**src/rtl/bcd_conv_scheduler.sv**
```systemverilog
// bcd_conv_scheduler: round-robin time-sharing of one serial binary-to-BCD converter among N requesters.
module bcd_conv_scheduler #(
  parameter int N           = 4,
  parameter int CONV_CYCLES = 15,
  parameter int MAX_VAL     = 9999
) (
  input  logic              clk,
  input  logic              reset,
  input  logic [N-1:0]      req,
  input  logic [14*N-1:0]   bin_in,
  output logic              conv_start,
  output logic [13:0]       conv_in,
  input  logic [15:0]       conv_bcd,
  output logic [16*N-1:0]   bcd_out,
  output logic [N-1:0]      done,
  output logic [N-1:0]      clamped,
  output logic              busy,
  output logic [2:0]        grant_idx
);
  localparam int CW = $clog2(CONV_CYCLES + 1);
  typedef enum logic [1:0] {IDLE, START, WAIT, DONE} state_t;
  state_t          state_q, state_d;
  logic [2:0]      rr_q, rr_d, grant_q, grant_d, sel;
  logic [CW-1:0]   cnt_q, cnt_d;
  logic [13:0]     conv_in_q, conv_in_d, sel_bin;
  logic            sat_q, sat_d, found;
  logic [16*N-1:0] bcd_q, bcd_d;
  logic [N-1:0]    clamped_q, clamped_d;
  // first pending requester at or above rr_q, wrapping past N-1 to 0
  always_comb begin
    sel = '0;
    found = 1'b0;
    for (int k = 0; k < N; k++)
      if (!found && req[(int'(rr_q) + k) % N]) begin
        sel = 3'((int'(rr_q) + k) % N);
        found = 1'b1;
      end
  end
  assign sel_bin = bin_in[14*int'(sel) +: 14];
  always_comb begin
    state_d = state_q;
    rr_d = rr_q;
    grant_d = grant_q;
    cnt_d = cnt_q;
    conv_in_d = conv_in_q;
    sat_d = sat_q;
    bcd_d = bcd_q;
    clamped_d = clamped_q;
    case (state_q)
      IDLE:
        if (found) begin
          grant_d = sel;
          sat_d = int'(sel_bin) > MAX_VAL;
          conv_in_d = sat_d ? 14'(MAX_VAL) : sel_bin;
          state_d = START;
        end
      START: begin
        cnt_d = '0;
        state_d = WAIT;
      end
      WAIT: begin
        cnt_d = cnt_q + 1'b1;
        if (cnt_q == CW'(CONV_CYCLES - 1)) begin
          bcd_d[16*int'(grant_q) +: 16] = conv_bcd;
          clamped_d[grant_q] = sat_q;
          state_d = DONE;
        end
      end
      DONE: begin
        rr_d = (int'(grant_q) == N - 1) ? 3'd0 : grant_q + 3'd1;
        state_d = IDLE;
      end
      default: state_d = IDLE;
    endcase
  end
  always_ff @(posedge clk or posedge reset)
    if (reset) begin
      state_q <= IDLE;
      rr_q <= '0;
      grant_q <= '0;
      cnt_q <= '0;
      conv_in_q <= '0;
      sat_q <= 1'b0;
      bcd_q <= '0;
      clamped_q <= '0;
    end else begin
      state_q <= state_d;
      rr_q <= rr_d;
      grant_q <= grant_d;
      cnt_q <= cnt_d;
      conv_in_q <= conv_in_d;
      sat_q <= sat_d;
      bcd_q <= bcd_d;
      clamped_q <= clamped_d;
    end
  assign conv_start = state_q == START;
  assign busy = state_q != IDLE;
  assign done = (state_q == DONE) ? N'(1) << grant_q : '0;
  assign conv_in = conv_in_q;
  assign bcd_out = bcd_q;
  assign clamped = clamped_q;
  assign grant_idx = grant_q;
endmodule

```
**config.mk**
```make
export PLATFORM = ihp-sg13g2
export DESIGN_NAME = bcd_conv_scheduler
export DESIGN_NICKNAME = d
export VERILOG_FILES = /design/src/rtl/bcd_conv_scheduler.sv
export SDC_FILE = /design/constraint.sdc
export NUM_CORES = 1
export LEC_CHECK = 0
export BUFFER_PORTS_ARGS = -buffer_cell sg13g2_buf_2
export CAP_MARGIN = 40
export CORE_UTILIZATION = 45
export DETAILED_ROUTE_END_ITERATION = 8
export GPL_ROUTABILITY_DRIVEN = 0
export GPL_TIMING_DRIVEN = 0
export PLACE_DENSITY = 0.72
export SYNTH_ARGS = -nofsm -noshare
export SYNTH_HDL_FRONTEND = slang
export SYNTH_SLANG_ARGS = --single-unit
```
**constraint.sdc**
```tcl
create_clock -name clk -period 2.24 [get_ports clk]
set_input_delay 0.112 -clock clk [delete_from_list [all_inputs] [get_ports clk]]
set_output_delay 0.112 -clock clk [all_outputs]
set_load 0.1 [all_outputs]
```
==> out/qor.csv, run 1 <==
stage,metric,value,unit
synth,ys_seq_elements,93,
cells_and_area,layout.nets,628,
synth,synth_top_flop_cell,dfrbpq_1,
floorplanning,fp.coreArea,16660,sq um
synth,ys_warn_count,1,
floorplanning,die_h,165.1,um
cells_and_area,drive_above_1_share,35.57,%
cts,insertion_delay,0.34,ns
timing,final_max_slew_viol_count,0,
timing,worst_pin_slew,0.4054,ns
synth,yosysTopAreaCell,dfrbpq_1,
synth,synth-seq-area-share,59.77,%
synth,synth_cell_types,27,
cells_and_area,syn2layout_area_growth,31.25,%
worst_setup_path,crit_required,2.44,ns
worst_setup_path,startpoint,rr_q[1],
worst_setup_path,end_kind,flop,
timing,setup_viol,0,
timing,rsz0062_at_grt,no,
cts,numCtsBuffers,17,
timing,worst_hold_slack,0.1175,ns
pwr,net-switching-power,1.903,mW
placement,place_ws,-0.004440,ns
cts,clock_sinks,93,
floorplanning,die_x,165.1,um
cells_and_area,antenna_cells,0,
worst_setup_path,cp-start-kind,flop,
cells_and_area,final_cells,551,
floorplanning,num_rows,34,
synth,synth_area_per_cell,23.75,sq um
pwr,pwr-share-clk,16.5,%
status,status,finished with violations,
detailed_routing,wl_metal2,9202,um
timing,period_needed,2.058,ns
pwr,ir_worst_vdd,0.006134,V
detailed_routing,dr_wl_metal4,97,um
status,failed_checks,fanout limit,
worst_setup_path,critPathKind,reg2reg,
hold_path,hold_path_startpoint,bin_in[2],
pwr,leakage,491.6,nW
cts,path_clk_slew,0.03,ns
worst_setup_path,r2r_start,rr_q[1],
grt,grt_pass1_wl,25390,um
detailed_routing,drt_iter0_markers,128,
grt,grt_max_degree,17,
cts,cts_root_buffer,buf_4,
synth,syn_inst,321,
worst_setup_path,crit_arrival,2.25,ns
grt,grt_overflow,0,
timing,worst_slack,0.1823,ns
detailed_routing,wl_per_cell,31.02,um
cts,cts_tree,built,
timing,finalHoldViolCount,0,
detailed_routing,routed_wl,17090,um
floorplanning,tap_cells,0,
synth,syn-num-nets,399,
pwr,pwr_density_cell,572.5,nW/um^2
timing,finClkSkew,0.003001,ns
grt,antenna_found_initial,0,
floorplanning,start_util,45.76,%
grt,grt_pass1_vias,3468,
placement,hpwl,13660,um
detailed_routing,wl_metal3,7794,um
synth,synth.area.top_cells,"dfrbpq_1, mux2_1, mux4_1",
timing,max_freq,486.0,MHz
detailed_routing,via_count,3175,
pwr,p_int,3.824,mW
hold_path,hold_class,in2reg,
timing,tns,0,ns
detailed_routing,vias_per_cell,5.762,
detailed_routing,firstDrtPassIters,4,
pwr,swShare,33.23,%
timing,drv_fanout,1,
cts,postCtsSetupBuffers,0,
floorplanning,ioPinCount,169,
worst_setup_path,cp_max_fo,8,
cts,clock_path_buffers,2,
placement,io_buffers,167,
synth,yosysTopAreaCellShare,59.77,%
detailed_routing,drcViolationCount,0,
floorplanning,dieArea,27270,sq um
timing,slew_headroom,83.83,%
pwr,power_frac_seq,47.8,%
synth,yosys-top-cells-count,"dfrbpq_1, mux2_1, inv_1, nand2_1, o21ai_1",
run,maxCapViolCount,0,
synth,syn_area,7622,sq um
detailed_routing,ant_nets,0,
grt,track_usage,8.603,%
synth,synthMostInstantiatedCell,dfrbpq_1,
placement,post-place-cells,515,
timing,period_share,91.86,%
pwr,pwr-share-comb,35.7,%
cts,cts_max_level,4,
flip-flops by register name (all words and copies together) (netlist names):
| register | flops |
|---|---|
| grant_idx | 2 |
| sat_q | 1 |
| cnt_q | 4 |
| state_q | 2 |
| clamped | 4 |
| conv_in | 14 |
| rr_q | 2 |
| bcd_out | 64 |
final timing paths:
kind                                to  slack (ns)  depth (start not counted)
hold reg to reg             conv_in[5]        0.29                          2
hold / removal              conv_in[2]        0.12                          4
setup / recovery            conv_in[1]        0.18                          9
min in group asynchronous  bcd_out[55]        0.22                          3
max in group asynchronous  bcd_out[22]        1.47                          5
setup reg to reg            conv_in[1]        0.18                          9
cell usage in the layout, fill, tap and decap left out, types with 6 or more instances in the layout:
cell type and count:
mux4_1 15, buf_1 33, a21oi_1 6, nor3_1 7, buf_2 173, inv_1 39
buf_8 19, nand2_1 24, dlygate4sd3_1 16, a22oi_1 7, mux2_1 67, dfrbpq_1 93
o21ai_1 18
cells by family after synthesis:
logic type | synth area share (%)
and+or+nand+nor | 6.356
muxes | 23.45
AOI/OAI and AO/OA | 4.591
DFF | 59.77
buffers and inverters | 5.356
other | 0.09522
xor gates and xnor gates | 0.3809
critical path, cell delays in order, from the launching register on:
cell      delay (ns)
dfrbpq_1        0.21
mux2_1          0.18
a221oi_1        0.20
buf_8           0.16
buf_16          0.08
buf_2           0.19
mux4_1          0.31
or2_1           0.12
a221oi_1        0.34
a22oi_1         0.12
final cells by class:
cell class                      instances  area, sq um
Tie cell                                1        7.258
Inverter                               36        196.0
Sequential cell                        93         4556
Buffer                                 16        212.3
Clock buffer                           17        391.9
Multi-Input combinational cell        175         2651
Clock inverter                          3        16.33
Fill cell                             828         6652
Timing Repair Buffer                  210         1974
metal layers:
metal	vias to the layer above	GRT usage (%)	part of all wire (%)
Metal1	1678	-	-
Metal3	23	13.76	46
Metal5	-	0	0
Metal4	0	0	0.57
Metal2	1474	21.45	54
power groups by stage:
| stage | clock, mW | sequential [mW] | combinational [mW] |
|---|---|---|---|
| final | 0.945 | 2.74 | 2.05 |
| after global routing | 1.03 | 2.76 | 2.15 |
| after CTS | 0.962 | 2.74 | 2.05 |
| after detailed placement | 0 | 2.76 | 2.04 |
| after global placement | 0 | 2.76 | 1.97 |
| after floorplan | 0 | 3.50 | 0.848 |
per-stage QoR:
step                area [sq um]  total power [mW]  utilization, %
finish                     10000             5.728           60.07
global route               10000             5.947           60.07
CTS                        10000             5.755           60.07
detailed placement          9333             4.796           56.03
global placement            9137             4.732           54.86
floorplan                   7622             4.346               -
timing repair:
item	in CTS	in global routing
endpoints found under the setup margin	4	0
hold buffers	16	0
resized for setup	1	0
endpoints found under the hold margin	63	0
Power figures use the tool's default switching activity.
==> run 2: changes to the inputs <==
PLACE_DENSITY = 0.75   (was 0.72)
clock period = 1.71 ns   (was 2.24 ns; I/O delays follow)
==> run 2 against run 1 <==
  * Non-clock buffer count up 19
  * Die area unchanged
  * Critical path depth unchanged
  * The run ends with fanout limit, setup timing unresolved
  * Combinational power up 39%
  * Critical endpoint is now conv_in[0]
==> out/qor.csv, run 2 (same netlist as run 1, synthesis figures left out) <==
stage,metric,value,unit,change
cells_and_area,mostFrequentLayoutCells,"buf_2, dfrbpq_1, mux2_1",,unchanged
pwr,ir_worst_vdd,0.005860,V,was 0.006134 V
grt,grt_pass1_vias,3573,,"was 3,468"
placement,post-place-cells,516,,was 515
worst_setup_path,critPathKind,reg2reg,,unchanged
status,status,finished with violations,,unchanged
timing,setup_viol,4,,was 0
floorplanning,num_rows,34,,unchanged
status,failed_checks,"fanout limit, setup timing",,was fanout limit
cells_and_area,post-route-util,61.66,%,was 60.07%
cells_and_area,syn2layout_area_growth,34.73,%,was 31.25%
cells_and_area,largest_reg_flops,64,,unchanged
detailed_routing,via_count,3316,,"was 3,175"
floorplanning,tap_cells,0,,unchanged
timing,slew_headroom,89.05,%,was 83.83%
worst_setup_path,cp-start-kind,flop,,unchanged
grt,track_usage,8.536,%,was 8.603%
floorplanning,dieArea,27270,sq um,unchanged
timing,finalHoldViolCount,0,,unchanged
cells_and_area,layout.nets,647,,was 628
timing,worst_slack,-0.02233,ns,was 0.1823 ns
cts,clock_path_buffers,2,,unchanged
pwr,leakage,490.1,nW,was 491.6 nW
detailed_routing,firstDrtPassIters,4,,unchanged
worst_setup_path,crit_arrival,1.94,ns,was 2.25 ns
detailed_routing,wl_metal3,7626,um,was 7794 um
cells_and_area,antenna_cells,0,,unchanged
worst_setup_path,end_kind,flop,,unchanged
cts,clock_sinks,93,,unchanged
detailed_routing,vias_per_cell,5.818,,was 5.762
detailed_routing,routed_wl,17180,um,"was 17,090 um"
timing,worst_pin_slew,0.2746,ns,was 0.4054 ns
grt,grt_max_degree,17,,unchanged
cts,numCtsBuffers,17,,unchanged
detailed_routing,drt_iter0_markers,168,,was 128
grt,antenna_found_initial,0,,unchanged
hold_path,hold_class,in2reg,,unchanged
timing,finClkSkew,0.003057,ns,was 0.003001 ns
detailed_routing,wl_per_cell,30.14,um,was 31.02 um
timing,period_needed,1.732,ns,was 2.058 ns
placement,io_buffers,167,,unchanged
worst_setup_path,cp_max_fo,6,,was 8
cells_and_area,mostFrequentLayoutCell,buf_2,,unchanged
floorplanning,die_x,165.1,um,unchanged
cells_and_area,fill_cells,789,,was 828
cts,insertion_delay,0.33,ns,was 0.34 ns
detailed_routing,ant_nets,0,,unchanged
floorplanning,fp.coreArea,16660,sq um,unchanged
cts,cts_tree,built,,unchanged
pwr,pwr_density_cell,745.9,nW/um^2,was 572.5 nW/um^2
grt,grt_overflow,0,,unchanged
floorplanning,ioPinCount,169,,unchanged
run,maxCapViolCount,0,,unchanged
grt,grt_pass1_wl,25640,um,"was 25,390 um"
floorplanning,die_h,165.1,um,unchanged
timing,period_share,101.3,%,was 91.86%
timing,drv_fanout,1,,unchanged
detailed_routing,wl_metal2,9224,um,was 9202 um
timing,max_freq,577.3,MHz,was 486.0 MHz
placement,hpwl,13740,um,"was 13,660 um"
detailed_routing,drcViolationCount,0,,unchanged
timing,rsz0062_at_grt,yes,,was no
cells_and_area,drive_above_1_share,37.37,%,was 35.57%
cts,cts_root_buffer,buf_4,,unchanged
cts,path_clk_slew,0.04,ns,was 0.03 ns
cells_and_area,final_cells,570,,was 551
detailed_routing,dr_wl_metal4,327,um,was 97 um
timing,final_max_slew_viol_count,0,,unchanged
worst_setup_path,crit_required,1.92,ns,was 2.44 ns
cts,cts_max_level,4,,unchanged
floorplanning,start_util,45.76,%,unchanged
detailed_routing,top_layer_used,Metal4,,unchanged
[run 2: timing repair]
item,in CTS,in global routing
endpoints found under the hold margin,64,0
pin swaps,6,12
setup buffers,11,7
resized for setup,11,12
gates cloned,0,0
endpoints found under the setup margin,44,42
hold buffers,16,0
[run 2: metal layers]
layer / vias up / track usage, %
Metal2: 1530 / 21.65
Metal3: 69 / 13.37
Metal1: 1717 / -
Metal4: 0 / 0
Metal5: - / 0
[run 2: final timing paths]
kind	slack [ns]	cells after the start	start	end
worst max-delay path	-0.02	9	rr_q[1]	conv_in[0]
worst min-delay path	0.09	4	bin_in[1]	conv_in[1]
worst max register to register	-0.02	9	rr_q[1]	conv_in[0]
worst min register to register	0.29	2	conv_in[12]	conv_in[12]
max in group asynchronous	1.12	5	reset	bcd_out[22]
min in group asynchronous	0.15	3	reset	bcd_out[1]
[run 2: metrics by stage]
step | cell area (sq um) | setup TNS, ns | hold slack, ns | setup WS, ns | total power, mW
floorplan | 7624 | -0.2424 | 0.2147 | -0.08596 | 5.685
global placement | 9139 | -0.5516 | 0.2728 | -0.1211 | 6.180
detailed placement | 9342 | -9.959 | 0.2836 | -0.5667 | 6.295
CTS | 10170 | 0 | 0.07408 | 0.004163 | 7.642
global route | 10270 | -0.9114 | 0.07629 | -0.1349 | 7.957
finish | 10270 | -0.06261 | 0.09422 | -0.02233 | 7.660
[run 2: report_power, final]
group / internal [mW] / total, mW / switching (mW)
registers: 3.44 / 3.58 / 0.144
logic: 0.973 / 2.84 / 1.87
clock network: 0.710 / 1.23 / 0.522
total: 5.12 / 7.66 / 2.54
[run 2: area by class of cell]
class | count | area [sq um] | share of cell area (%)
repair buffers | 229 | 2214 | 21.55
clock buffers | 17 | 391.9 | 3.816
tie cells | 1 | 7.258 | 0.07067
plain buffers | 16 | 212.3 | 2.067
multi-input cells | 175 | 2671 | 26.01
flip-flops and latches | 93 | 4558 | 44.38
clock inverters | 3 | 16.33 | 0.1590
inverters | 36 | 199.6 | 1.943
[run 2: critical path: stages (launching register included)]
cell and delay, ns:
dfrbpq_2 0.19, mux2_1 0.15, a221oi_1 0.21, buf_8 0.14, buf_16 0.08, mux4_1 0.23
or4_1 0.21, a221oi_1 0.17, buf_2 0.15, a22oi_1 0.07
